<file path="config.mk">
export PLATFORM = asap7
export DESIGN_NAME = sys_bridge
export DESIGN_NICKNAME = d
export VERILOG_FILES = /design/src/rtl/sys_bridge_pkg.sv /design/src/rtl/sys_addr_decode.sv /design/src/rtl/sys_bridge.sv
export SDC_FILE = /design/constraint.sdc
export NUM_CORES = 1
export LEC_CHECK = 0
export ABC_AREA = 1
export BUFFER_PORTS_ARGS = -buffer_cell BUFx3_ASAP7_75t_R
export CAP_MARGIN = 20
export CORE_ASPECT_RATIO = 1.75
export CORE_MARGIN = 2
export CORE_UTILIZATION = 25
export CORNER = BC
export DETAILED_ROUTE_END_ITERATION = 7
export PLACE_DENSITY = 0.6
export SLEW_MARGIN = 15
export SYNTH_ARGS = -nofsm -noshare
export SYNTH_HDL_FRONTEND = slang
export SYNTH_HIERARCHICAL = 1
export SYNTH_MINIMUM_KEEP_SIZE = 0
export SYNTH_SLANG_ARGS = --single-unit
export TNS_END_PERCENT = 50
</file>
<file path="constraint.sdc">
# times in ps, capacitances in fF
create_clock -name clk -period 470 [get_ports clk]
set_clock_uncertainty 10 [all_clocks]
set_input_delay 141 -clock clk [delete_from_list [all_inputs] [get_ports clk]]
set_output_delay 141 -clock clk [all_outputs]
set_load 2 [all_outputs]
</file>
<file path="src/rtl/sys_bridge_pkg.sv">
// sys_bridge_pkg
// Shared definitions for the M-stage bridge: address map bounds, FSM state
// encoding, the device-select bundle and a range helper.
// No ports (package).

package sys_bridge_pkg;

  // Inclusive address windows.
  localparam logic [31:0] DM_START_ADDR   = 32'h0000_0000;
  localparam logic [31:0] DM_END_ADDR     = 32'h0000_2FFF;
  localparam logic [31:0] TC_START_ADDR   = 32'h0000_7F00;
  localparam logic [31:0] TC_END_ADDR     = 32'h0000_7F0B;
  localparam logic [31:0] UART_START_ADDR = 32'h0000_7F30;
  localparam logic [31:0] UART_END_ADDR   = 32'h0000_7F3F;
  localparam logic [31:0] LED_START_ADDR  = 32'h0000_7F70;
  localparam logic [31:0] LED_END_ADDR    = 32'h0000_7F73;

  typedef enum logic [1:0] {
    IDLE = 2'd0,
    WAIT = 2'd1,
    DONE = 2'd2
  } bridge_state_e;

  // One-hot device selects; unmapped is set when no window matches.
  typedef struct packed {
    logic dm;
    logic tc;
    logic uart;
    logic led;
    logic unmapped;
  } dev_sel_t;

  function automatic logic in_range(input logic [31:0] addr,
                                    input logic [31:0] lo,
                                    input logic [31:0] hi);
    return (addr >= lo) && (addr <= hi);
  endfunction

endpackage

</file>
<file path="src/rtl/sys_addr_decode.sv">
// sys_addr_decode
// Combinational address decoder: byte address -> one-hot device select plus
// an unmapped flag.
// Ports:
//   addr_i  in  32  byte address from the M stage
//   sel_o   out     dev_sel_t select bundle

module sys_addr_decode
  import sys_bridge_pkg::*;
(
  input  logic [31:0] addr_i,
  output dev_sel_t    sel_o
);

  always_comb begin
    sel_o          = '0;
    sel_o.dm       = in_range(addr_i, DM_START_ADDR,   DM_END_ADDR);
    sel_o.tc       = in_range(addr_i, TC_START_ADDR,   TC_END_ADDR);
    sel_o.uart     = in_range(addr_i, UART_START_ADDR, UART_END_ADDR);
    sel_o.led      = in_range(addr_i, LED_START_ADDR,  LED_END_ADDR);
    sel_o.unmapped = ~(sel_o.dm | sel_o.tc | sel_o.uart | sel_o.led);
  end

endmodule

</file>
<file path="src/rtl/sys_bridge.sv">
// sys_bridge
// Address-decoding bridge from the CPU M-stage data port to DM, TC0, UART and
// an internal LED register. DM/TC0/LED are zero-wait-state; UART uses a
// req/ack handshake and stalls the CPU until the ack arrives.
//
// Build option: define BRIDGE_TIMEOUT_EN to abort a UART access that waits
// UART_TIMEOUT cycles without ack (bus error, read data 0). Without it the
// bridge waits for the ack indefinitely.
//
// Ports:
//   clk, reset                       clock, synchronous active-high reset
//   cpu_addr/wdata/byteen/rd         M-stage request (held stable while stalled)
//   cpu_rdata/stall/buserr           response to the M stage
//   dm_addr/wdata/byteen, dm_rdata   data memory
//   tc_addr/we/wdata, tc_rdata       timer TC0
//   uart_req/we/addr/wdata           UART request
//   uart_ack, uart_rdata             UART completion (rdata valid with ack)
//   led_out                          LED register
//
// State table
//   state | meaning
//   IDLE  | no UART transfer pending; zero-wait devices served directly
//   WAIT  | UART request outstanding, CPU stalled
//   DONE  | one-cycle completion: latched UART data/error shown, stall released

module sys_bridge
  import sys_bridge_pkg::*;
#(
  parameter int unsigned UART_TIMEOUT = 255,
  parameter int unsigned CNT_W        = 8
) (
  input  logic        clk,
  input  logic        reset,
  input  logic [31:0] cpu_addr,
  input  logic [31:0] cpu_wdata,
  input  logic [3:0]  cpu_byteen,
  input  logic        cpu_rd,
  output logic [31:0] cpu_rdata,
  output logic        cpu_stall,
  output logic        cpu_buserr,
  output logic [31:0] dm_addr,
  output logic [31:0] dm_wdata,
  output logic [3:0]  dm_byteen,
  input  logic [31:0] dm_rdata,
  output logic [31:0] tc_addr,
  output logic        tc_we,
  output logic [31:0] tc_wdata,
  input  logic [31:0] tc_rdata,
  output logic        uart_req,
  output logic        uart_we,
  output logic [3:0]  uart_addr,
  output logic [31:0] uart_wdata,
  input  logic        uart_ack,
  input  logic [31:0] uart_rdata,
  output logic [31:0] led_out
);

  dev_sel_t      sel;
  logic          is_store;
  logic          access;
  logic          uart_hit;
  logic          timeout;

  bridge_state_e state_q, state_d;
  logic [31:0]   rdata_q, rdata_d;
  logic          err_q,   err_d;
  logic [31:0]   led_q,   led_d;

  sys_addr_decode u_decode (
    .addr_i (cpu_addr),
    .sel_o  (sel)
  );

  assign is_store = |cpu_byteen;
  assign access   = cpu_rd | is_store;
  assign uart_hit = access & sel.uart;

`ifdef BRIDGE_TIMEOUT_EN
  localparam logic [CNT_W-1:0] CntLast = CNT_W'(UART_TIMEOUT - 1);

  logic [CNT_W-1:0] cnt_q, cnt_d;

  // Counts WAIT cycles only; cleared in every other state.
  assign cnt_d   = (state_q == WAIT) ? cnt_q + 1'b1 : '0;
  assign timeout = (state_q == WAIT) && (cnt_q == CntLast);

  always_ff @(posedge clk) begin
    if (reset) cnt_q <= '0;
    else       cnt_q <= cnt_d;
  end
`else
  logic [31:0] unused_cfg;
  assign unused_cfg = UART_TIMEOUT ^ CNT_W;
  assign timeout    = 1'b0;
`endif

  // State register
  always_ff @(posedge clk) begin
    if (reset) begin
      state_q <= IDLE;
      rdata_q <= '0;
      err_q   <= 1'b0;
      led_q   <= '0;
    end else begin
      state_q <= state_d;
      rdata_q <= rdata_d;
      err_q   <= err_d;
      led_q   <= led_d;
    end
  end

  // Next state
  always_comb begin
    state_d = state_q;
    rdata_d = rdata_q;
    err_d   = err_q;
    case (state_q)
      IDLE: begin
        if (uart_hit) begin
          if (uart_ack) begin
            state_d = DONE;
            rdata_d = uart_rdata;
            err_d   = 1'b0;
          end else begin
            state_d = WAIT;
          end
        end
      end
      WAIT: begin
        // An ack in the timeout cycle still completes normally.
        if (uart_ack) begin
          state_d = DONE;
          rdata_d = uart_rdata;
          err_d   = 1'b0;
        end else if (timeout) begin
          state_d = DONE;
          rdata_d = '0;
          err_d   = 1'b1;
        end
      end
      DONE: begin
        state_d = IDLE;
        err_d   = 1'b0;
      end
      default: state_d = IDLE;
    endcase
  end

  // LED byte-lane writes
  always_comb begin
    led_d = led_q;
    for (int b = 0; b < 4; b++) begin
      if (sel.led && cpu_byteen[b]) led_d[8*b +: 8] = cpu_wdata[8*b +: 8];
    end
  end

  // Outputs
  always_comb begin
    uart_req   = 1'b0;
    cpu_stall  = 1'b0;
    cpu_buserr = access & sel.unmapped;
    case (state_q)
      IDLE: begin
        uart_req  = uart_hit;
        cpu_stall = uart_hit;
      end
      WAIT: begin
        uart_req  = 1'b1;
        cpu_stall = 1'b1;
      end
      DONE: begin
        // Request is still on the bus here but must not be reissued.
        cpu_buserr = err_q;
      end
      default: ;
    endcase
  end

  always_comb begin
    cpu_rdata = '0;
    if (state_q == DONE) cpu_rdata = rdata_q;
    else if (sel.dm)     cpu_rdata = dm_rdata;
    else if (sel.tc)     cpu_rdata = tc_rdata;
    else if (sel.led)    cpu_rdata = led_q;
  end

  assign dm_addr    = cpu_addr;
  assign dm_wdata   = cpu_wdata;
  assign dm_byteen  = sel.dm ? cpu_byteen : 4'b0000;

  assign tc_addr    = cpu_addr;
  assign tc_wdata   = cpu_wdata;
  assign tc_we      = sel.tc & (cpu_byteen == 4'hF);

  assign uart_we    = uart_req & is_store;
  assign uart_addr  = cpu_addr[3:0];
  assign uart_wdata = cpu_wdata;

  assign led_out    = led_q;

endmodule

</file>
# --- After elaboration in Yosys (flattened, before gate mapping) ---
# Index checks and enable logic that the tools add are counted.
word_totals:
  ff_bits: 67
  input_bits: 168
  output_inout_bits: 237
  wordCells: 59
op_classes:
  magnitude_cmp: 7
  eq_ne: 5
  muxes: 17
  bitwise_logic: 9
  n_reduce_logical: 14
op_table:
  columns: ["cell", "n"]
  rows:
  - ["$mux 32", 6]
  - ["$ge 32x15->1 const B", 3]
  - ["$le 32x15->1 const B", 3]
  - ["$pmux 32 s2", 1]
  - ["$le 32x14->1 const B", 1]
  - ["$logic_and 1x1->1", 7]
  - ["$mux 2", 3]
  - ["$reduce_and 2->1", 3]
  - ["$and 1x1->1", 4]
  - ["$eq 4x4->1 const B", 1]
  - ["$mux 4", 1]
  - ["$ne 2x2->1 const B", 2]
  - ["$or 1x1->1", 4]
  - ["$pmux 2 s2", 1]
  - ["$reduce_or 4->1", 1]
  - ["$mux 1", 3]
  - ["$pmux 1 s3", 1]
  - ["$reduce_bool 3->1", 1]
  - ["$eq 2x1->1 const B", 1]
  - ["$eq 2x2->1 const B", 1]
  - ["$logic_not 2->1", 1]
  - ["$pmux 1 s2", 1]
  - ["$reduce_bool 2->1", 1]
  - ["$not 1->1", 1]

# --- Logic depth before layout (Yosys ltp) ---
# Gate-level depths: netlist of run 1.
depth:
  ltp_word: 8
  depth_mapped: 12
  ltp_nobuf: 10

# --- Hierarchy ---
# The synthesis of run 1 kept the hierarchy.
by_module_without_submodules:
  columns: ["mod", "n_inst", "cells_each", "area_each_um2"]
  rows:
  - ["sys_bridge", 1, 695, 77.230]
  - ["sys_addr_decode", 1, 57, 6.882]

# --- Worst setup path before layout of run 1 ---
# Ideal clock, no wire load.
synth_path:
  kind: "input to output"
  start: "input cpu_addr[15]"
  end: "output cpu_rdata[30]"
  t_arrival_ps: 314.9
  required_ps: 319.0
  path_slack_ps: 4.1
  stages: 12
  n_path_buf: 2
  path_cell_list: "BUFx6f -> INVx4 -> NAND2x2 -> NOR2x2 -> NAND3x2 -> NOR3x1 -> INVx1 -> BUFx2 -> AND3x1 -> AO21x1 -> NAND2x1 -> AOI22x1"
synth_lines:
  columns: ["element", "line", "text"]
  rows:
  - ["start, declared", "sys_bridge.sv:34", "input logic [31:0] cpu_addr,"]
  - ["end, declared", "sys_bridge.sv:38", "output logic [31:0] cpu_rdata,"]

==> results of run 1 <==
==> metrics by stage <==
stage / total power, uW / util (%)
after floorplan: 285 / -
after global placement: 366 / 34.2
after detailed placement: 367 / 34.2
after CTS: 570 / 35.6
after global routing: 582 / 35.7
final: 564 / 35.7
==> per-layer routing <==
metal | part of all wire [%] | global-route usage [%] | wire length [um] | vias up
M2 | 33 | 14.9 | 1180 | 3777
M5 | 3.4 | 2.31 | 121 | 4
M4 | 19 | 8.12 | 688 | 108
M7 | 0 | 0 | 0 | -
M1 | - | - | - | 2833
M6 | 0 | 0 | 0 | 0
M3 | 44 | 15.7 | 1570 | 627
==> layout make-up <==
cell class	instances	area, um^2	area share [%]
multi-input cells	392	45.2	38.2
repair buffers	466	42.7	36.2
flip-flops and latches	66	19.2	16.3
well taps	178	5.19	4.39
inverters	79	3.54	3.00
clock buffers	14	2.23	1.89
clock inverters	1	0.0729	0.0617
==> synth_stat cells (all sizes together) <==
| cell | number | area [um^2] |
|---|---|---|
| OA211 | 33 | 3.85 |
| NOR3 | 4 | 0.642 |
| AND4 | 1 | 0.102 |
| AND5 | 1 | 0.117 |
| AOI211 | 1 | 0.175 |
| DFFHQN | 66 | 19.2 |
| NAND2 | 85 | 7.84 |
| NOR2 | 20 | 2.45 |
| OR3 | 1 | 0.102 |
| AND3 | 34 | 3.00 |
| INV | 79 | 3.50 |
| AOI21 | 66 | 7.70 |
| AOI22 | 32 | 4.67 |
| AND2 | 8 | 0.904 |
| BUF | 215 | 16.7 |
| NAND3 | 36 | 5.90 |
| OR2 | 1 | 0.0875 |
| OAI21 | 37 | 4.32 |
| AO21 | 32 | 2.80 |
==> where the power goes <==
group / leakage [uW] / internal, uW / switching (uW) / total (uW)
sequential: 0.0109 / 212 / 0.000000309 / 212
combinational: 0.0742 / 83.8 / 67.2 / 151
clock: 0.00195 / 119 / 81.0 / 200
total: 0.0871 / 415 / 148 / 564
==> logic make-up (layout without fill, tap and decap cells) <==
kind of cell	Yosys count	after routing	share of synthesized area [%]
compound gates	201	201	27.9
buf+inv	294	560	24.0
flops	66	66	22.9
simple gates	191	191	25.2
==> state kept, by name (all words and copies together), names as in the netlist <==
| name | count |
|---|---|
| led_out | 32 |
| rdata_q | 32 |
| state_q | 2 |
==> critical path, cell delays in order <==
cell and delay (ps):
BUFx12f 10, NAND2x2 8, AND4x1 25, NAND2x1 13, NOR3x1 16, INVx2 15
BUFx6f 18, AND3x1 13, AO21x1 19, NAND2x1 12, AOI22x1 8, BUFx3 20
==> final timing paths <==
path | depth (start not counted) | end | from | slack [ps]
max | 12 | cpu_rdata[15] | cpu_addr[2] | -6
min | 3 | rdata_q[26]$_SDFFE_PP0P_ | rdata_q[26]$_SDFFE_PP0P_ | 38
max reg2reg | 5 | rdata_q[5]$_SDFFE_PP0P_ | state_q[1]$_SDFFE_PP0P_ | 283
min reg2reg | 3 | rdata_q[26]$_SDFFE_PP0P_ | rdata_q[26]$_SDFFE_PP0P_ | 38
==> repair_timing <==
item | CTS | global route
resized for setup | 47 | 9
pin swaps | 22 | 10
cloned | 4 | 0
setup buffers | 1 | 1
endpoints found under the setup margin | 30 | 32
==> impl_metrics.tcl, run 1 <==
set metrics [dict create \
    outcome "complete, but fails checks" \
    violations "negative setup slack" \
    final_area_um2 118 \
    start_util_pct 25.4 \
    mostFrequentLayoutCells "432 x BUFx3, 76 x NAND2x1, 75 x INVx1" \
    wl_per_cell_um 2.97 \
    fin_crit_ps 476 \
    drive_above_1_share_pct 54.8 \
    syn_to_final_growth_pct 40.5 \
    first_global_vias 7048 \
    hold_viol_final 0 \
    synth_nets 920 \
    wirelength_um 3550 \
    max_freq_mhz 2100 \
    htreeDepth 3 \
    overflow 0 \
    fin_crit_sh_pct 101 \
    clk_pin_slew_ps 11 \
    cts_made_buffers 9 \
    min_path_type "reg -> reg" \
    groute.usage.overall_pct 8.31 \
    mostFrequentLayoutCell "BUFx3" \
    fin_setup_tns_ps -62.9 \
    holdBufCountCts 0 \
    rsz0062_at_grt "yes" \
    critPathRequiredTime_ps 319 \
    postLayoutSetupSlackWorst_ps -6.25 \
    drv_cap 0 \
    critPathCaptureType "output port" \
    ys_seq_elements 66 \
    place_area_um2 113 \
    setup_viol 24 \
    dr_total_vias 7349 \
    yosysSeqAreaShare_pct 22.9 \
    dpl.hpwl_um 3030 \
    preCtsSetupSlack_ps -13.5 \
    pin_count 405 \
    drtPass1Iterations 4 \
    holdWs_ps 37.9 \
    yosysWarnings 33 \
    gp_congestion 0.590 \
    syn_avg_cell_area_um2 0.112 \
    p_leak_uw 0.0871 \
    dieArea_um2 505 \
    root_buffer "BUFx8" \
    diodes 0 \
    post_drt_via_cell_ratio 6.14 \
    ant_nets 0 \
    netlist_instances 752 \
    yosysUniqueCellTypes 29 \
    critPathKind "in -> out" \
    tightest_slew_ps 183 \
    syn-cell-area_um2 84.1 \
    clock_sinks 66 \
    max-slew-margin-rel_pct 42.7 \
    fin_nets 1182 \
    core_area_um2 331 \
    port_buffers 404 \
    finalNonFillerCells 1196 \
    critPathArrivalTime_ps 325 \
    num_rows 89 \
    drc 0 \
    grt_max_degree 35 \
    drt_first_iter_violations 101 \
    cts_tree "done" \
    peakVddDrop_mv 1.52 \
    power_density_mw_per_mm2 4770 \
    fill_cells 1639 \
    grt_pass1_wl_um 4940 \
    die_y_um 28.3 \
    place_inst 1175 \
    clk_latency_ps 42 \
    slew_viol_final 0 \
    die_x_um 17.9 \
    critPathLaunchType "input port" \
    crit_path_max_fanout 7 \
    clock_path_buffers 2 \
]
Note: power is estimated with default switching activity, not from simulation.
==> run 2, diff against run 1 <==
==> constraint.sdc (replaced) <==
# times in ps, capacitances in fF
create_clock -name clk -period 484 [get_ports clk]
set_clock_uncertainty 10 [all_clocks]
set_input_delay 145.2 -clock clk [delete_from_list [all_inputs] [get_ports clk]]
set_output_delay 145.2 -clock clk [all_outputs]
set_load 2 [all_outputs]
==> impl_metrics.tcl, run 2 (synthesis gave the netlist of run 1 again) <==
set metrics [dict create \
    core_area_um2 331 \
    reg2reg_from "state_q[1]$_SDFFE_PP0P_" \
    drv_cap 0 \
    diodes 0 \
    rsz0062_at_grt "yes" \
    clkPwrFrac_pct 35.8 \
    tightest_slew_ps 173 \
    violations "negative setup slack" \
    swShare_pct 26.4 \
    max_freq_mhz 2050 \
    hold_viol_final 0 \
    clock_sinks 66 \
    grt_pass1_wl_um 4820 \
    gp_congestion 0.586 \
    setup_viol 12 \
    fill_cells 1595 \
    peakVddDrop_mv 1.46 \
    critPathCaptureType "output port" \
    wirelength_um 3460 \
    combinationalPowerShare_pct 26.2 \
    die_y_um 28.3 \
    cts_tree "done" \
    outcome "complete, but fails checks" \
    drtPass1Iterations 4 \
    fin_crit_ps 487 \
    pin_count 405 \
    dr_total_vias 7228 \
    place_inst 1155 \
    place_area_um2 112 \
    post_drt_via_cell_ratio 6.14 \
    startpoint "cpu_addr[2]" \
    first_global_vias 6958 \
    mostFrequentLayoutCells "413 x BUFx3, 77 x NAND2x1, 74 x INVx1" \
    drt_first_iter_violations 72 \
    critPathLaunchType "input port" \
    overflow 0 \
    critPathKind "in -> out" \
    max-slew-margin-rel_pct 45.9 \
    min_path_type "reg -> reg" \
    syn_to_final_growth_pct 38.8 \
    drive_above_1_share_pct 54.0 \
    crit_path_max_fanout 7 \
    dieArea_um2 505 \
    dpl.hpwl_um 2970 \
    p_leak_uw 0.0859 \
    groute.usage.overall_pct 8.07 \
    postLayoutSetupSlackWorst_ps -3.32 \
    finalNonFillerCells 1178 \
    fin_nets 1164 \
    start_util_pct 25.4 \
    holdBufCountCts 0 \
    drc 0 \
    seq_power_share_pct 37.9 \
    slew_viol_final 0 \
    final_area_um2 117 \
    htreeDepth 3 \
    num_rows 89 \
    m4_length_um 677 \
    p_sw_uw 143 \
    critPathRequiredTime_ps 329 \
    clock_path_buffers 2 \
    internal-power_uw 400 \
    root_buffer "BUFx8" \
    grt_max_degree 37 \
    clk_pin_slew_ps 11 \
    mostFrequentLayoutCell "BUFx3" \
    wl_m3_um 1500 \
    wl_per_cell_um 2.93 \
    critPathArrivalTime_ps 332 \
    port_buffers 404 \
    die_x_um 17.9 \
    power_density_mw_per_mm2 4650 \
    worstHoldStart "rdata_q[26]$_SDFFE_PP0P_" \
    wl_m2_um 1170 \
    fin_total_pwr_uw 543 \
    clk_latency_ps 41 \
    fin_crit_sh_pct 101 \
    cts_made_buffers 9 \
    ant_nets 0 \
]
==> run 2: final timing paths <==
path	end	slack (ps)	depth (start not counted)
setup / recovery	cpu_rdata[31]	-3	12
hold / removal	rdata_q[26]$_SDFFE_PP0P_	38	3
setup reg to reg	rdata_q[4]$_SDFFE_PP0P_	298	5
hold reg to reg	rdata_q[26]$_SDFFE_PP0P_	38	3
==> run 2: layout make-up <==
cell class,count,area [um^2],area share [%]
Clock inverter,1,0.0729,0.0624
Timing Repair Buffer,448,41.2,35.3
Sequential cell,66,19.2,16.5
Inverter,79,3.56,3.05
Clock buffer,14,2.23,1.91
Tap cell,178,5.19,4.45
Multi-Input combinational cell,392,45.2,38.7
==> run 2: through the flow <==
stage	TNS [ps]	hold WS, ps	worst slack [ps]	util [%]
2_1_floorplan	0	36.3	9.75	-
3_3_place_gp	-13.9	37.7	-6.05	33.8
3_5_place_dp	-12.9	38.3	-6.07	33.8
4_1_cts	-5.89	38.6	-2.09	34.8
5_1_grt	-148	40.2	-7.90	35.3
6_report	-14.4	37.9	-3.32	35.3
==> run 2: power by group through the flow <==
stage          logic, uW  clock network (uW)  registers [uW]
3_3_place_gp         139                   0             212
6_report             142                 195             206
2_1_floorplan       64.3                   0             212
5_1_grt              148                 206             206
4_1_cts              140                 198             206
3_5_place_dp         139                   0             212
==> run 2: worst max-delay path, stage by stage <==
cell and delay [ps]:
BUFx12f 10, NAND2x2 8, AND4x1 26, NAND2x1 13, NOR3x1 16, INVx2 15, BUFx6f 18, AND3x1 12
AO21x1 19, NAND2x1 14, AOI22x1 10, BUFx3 19
==> run 2: repair_timing <==
| item | CTS | global route |
|---|---|---|
| setup buffers | 1 | 3 |
| cloned | 4 | 0 |
| resized for setup | 12 | 41 |
| pin swaps | 5 | 23 |
| setup endpoints to repair | 5 | 36 |
==> run 2: layer usage <==
metal	vias to the layer above	track usage [%]
M1	2796	-
M2	3701	14.8
M3	612	14.9
M4	115	8.06
M5	4	2.24
M6	0	0
M7	-	0
==> run 3, diff against run 2 <==
--- a/config.mk
+++ b/config.mk
@@ -13,11 +13,9 @@
 export CORE_UTILIZATION = 25
 export CORNER = BC
 export DETAILED_ROUTE_END_ITERATION = 7
-export PLACE_DENSITY = 0.6
+export PLACE_DENSITY = 0.59
 export SLEW_MARGIN = 15
 export SYNTH_ARGS = -nofsm -noshare
 export SYNTH_HDL_FRONTEND = slang
-export SYNTH_HIERARCHICAL = 1
-export SYNTH_MINIMUM_KEEP_SIZE = 0
 export SYNTH_SLANG_ARGS = --single-unit
 export TNS_END_PERCENT = 50
==> impl_metrics.tcl, run 3 <==
set metrics [dict create \
    outcome "complete, but fails checks" \
    violations "negative setup slack" \
    fin_setup_tns_ps -1.98 \
    critPathRequiredTime_ps 329 \
    synth_area_leader_cell "DFFHQNx1" \
    yosysUniqueCellTypes 23 \
    max-slew-margin-rel_pct 42.8 \
    worst-r2r-cell-count 5 \
    gr-usage-m4_pct 4.42 \
    syn_to_final_growth_pct 37.9 \
    dpl.hpwl_um 2870 \
    ys_seq_elements 66 \
    clock_sinks 66 \
    setup_viol 2 \
    synth.most_common_cell "BUFx2" \
    r2r_end "rdata_q[12]$_SDFFE_PP0P_" \
    preCtsSetupSlack_ps 0.438 \
    synthFlopType "DFFHQNx1" \
    postLayoutSetupSlackWorst_ps -1.07 \
    grt-busiest-layer "M2" \
    rsz0062_at_grt "yes" \
    ys_top_cells_by_count "192 x BUFx2, 145 x INVx1, 132 x OAI21x1, 105 x NAND2x1, 66 x DFFHQNx1" \
    die_x_um 18.4 \
    wirelength_um 3280 \
    die_y_um 29.2 \
    first_global_vias 7268 \
    power_density_mw_per_mm2 4420 \
    wl_per_cell_um 2.50 \
    port_buffers 404 \
    drive_above_1_share_pct 47.8 \
    use_m2_pct 14.4 \
    netlist_top_cells_area "DFFHQNx1 21%, OAI21x1 17%, BUFx2 15%" \
    regToRegSetupSlack_ps 280 \
    use_m3_pct 11.9 \
    drt_first_iter_violations 87 \
    critPathArrivalTime_ps 330 \
    synth_top_area_share_pct 21.2 \
    clk_latency_ps 42 \
    overflow 0 \
    netlist_instances 872 \
    syn_avg_cell_area_um2 0.104 \
    syn-cell-area_um2 90.7 \
    start_util_pct 25.5 \
    p_leak_uw 0.0906 \
    clk_pin_slew_ps 12 \
    mostFrequentLayoutCells "430 x BUFx3, 141 x INVx1, 132 x OAI21x1" \
    synthArstFlopShare_pct 0 \
    max_freq_mhz 2060 \
    diodes 0 \
    holdBufCountCts 0 \
    fin_crit_ps 485 \
    fin_crit_sh_pct 100 \
    holdWs_ps 35.0 \
    gp_congestion 0.560 \
    endpoint "cpu_rdata[5]" \
    grt_max_degree 35 \
    hold_viol_final 0 \
    critPathKind "in -> out" \
    final_util_pct 35.2 \
    synth_nets 1040 \
    num_rows 92 \
    pin_count 405 \
    fin_nets 1291 \
    clock_path_buffers 2 \
    min_path_type "reg -> reg" \
    root_buffer "BUFx8" \
    groute.usage.overall_pct 7.15 \
    mostFrequentLayoutCell "BUFx3" \
    crit_path_max_fanout 8 \
    startpoint "cpu_addr[24]" \
    core_area_um2 355 \
    drtPass1Iterations 3 \
    dr_total_vias 7691 \
    reg2reg_from "state_q[1]$_SDFFE_PP0P_" \
    yosysWarnings 1 \
    tightest_slew_ps 183 \
    drv_cap 0 \
    drc 0 \
    ant_nets 0 \
    cts_tree "done" \
    critPathLaunchType "input port" \
    post_drt_via_cell_ratio 5.86 \
    peakVddDrop_mv 1.97 \
    cts_made_buffers 9 \
    yosysSeqAreaShare_pct 21.2 \
    dieArea_um2 537 \
    critPathCaptureType "output port" \
    htreeDepth 3 \
    grt_pass1_wl_um 4680 \
    slew_viol_final 0 \
]
[run 3: timing repair]
item	in CTS	in global routing
pin swaps	0	23
setup buffers	0	10
resized for setup	0	54
endpoints found under the setup margin	2	29
[run 3: critical path, cell delays in order]
cell and delay (ps):
BUFx4f 11, NOR2x2 9, NAND2x2 9, NOR2x2 11
NAND2x2 11, NOR2x2 12, NAND3x2 23, BUFx6f 22
BUFx12f 16, NAND2x1 8, NOR2x1 9, OAI21x1 8
NAND2x1 9, BUFx3 16
[run 3: metal layers]
layer | routed length [um] | vias up
M7 | 0 | -
M3 | 1280 | 542
M1 | - | 3044
M4 | 389 | 243
M5 | 385 | 0
M6 | 0 | 0
M2 | 1230 | 3862
[run 3: cells by family (layout without fill, tap and decap cells)]
logic type             Yosys count  after routing  synth area share [%]
buffers and inverters          359            615                  25.1
AO/OA/AOI/OAI                  230            230                  29.1
AND/OR/NAND/NOR                217            217                  24.7
flip-flops                      66             66                  21.2
[run 3: worst min path at each step]
stage	slack (ps)	start	end	cells past startpoint
6_report	35	rdata_q[6]$_SDFFE_PP0P_	rdata_q[6]$_SDFFE_PP0P_	3
5_1_grt	37	rdata_q[12]$_SDFFE_PP0P_	rdata_q[12]$_SDFFE_PP0P_	3
3_3_place_gp	34	rdata_q[3]$_SDFFE_PP0P_	rdata_q[3]$_SDFFE_PP0P_	3
2_1_floorplan	34	rdata_q[0]$_SDFFE_PP0P_	rdata_q[0]$_SDFFE_PP0P_	3
3_5_place_dp	35	rdata_q[4]$_SDFFE_PP0P_	rdata_q[4]$_SDFFE_PP0P_	3
4_1_cts	35	rdata_q[4]$_SDFFE_PP0P_	rdata_q[4]$_SDFFE_PP0P_	3
[run 3: report_power, final]
| group | internal (uW) | total, uW | leakage, uW | switching, uW |
|---|---|---|---|---|
| clock | 107 | 201 | 0.00205 | 94.6 |
| combinational | 78.0 | 145 | 0.0777 | 67.3 |
| sequential | 206 | 206 | 0.0109 | 0.0000000923 |
| total | 391 | 553 | 0.0906 | 162 |
[run 3: area by class of cell]
cell class	count	area [um^2]
Sequential cell	66	19.2
Tap cell	184	5.37
Inverter	145	6.40
Timing Repair Buffer	454	41.7
Fill cell	1786	230
Clock buffer	10	1.81
Clock inverter	6	0.787
Multi-Input combinational cell	447	49.8
[run 3: per-stage QoR]
stage | total power (uW) | cells | cell area [um^2]
2_1_floorplan | 282 | 872 | 90.7
6_report | 553 | 1312 | 125
4_1_cts | 554 | 1302 | 122
5_1_grt | 572 | 1312 | 125
3_3_place_gp | 353 | 1286 | 119
3_5_place_dp | 353 | 1286 | 119
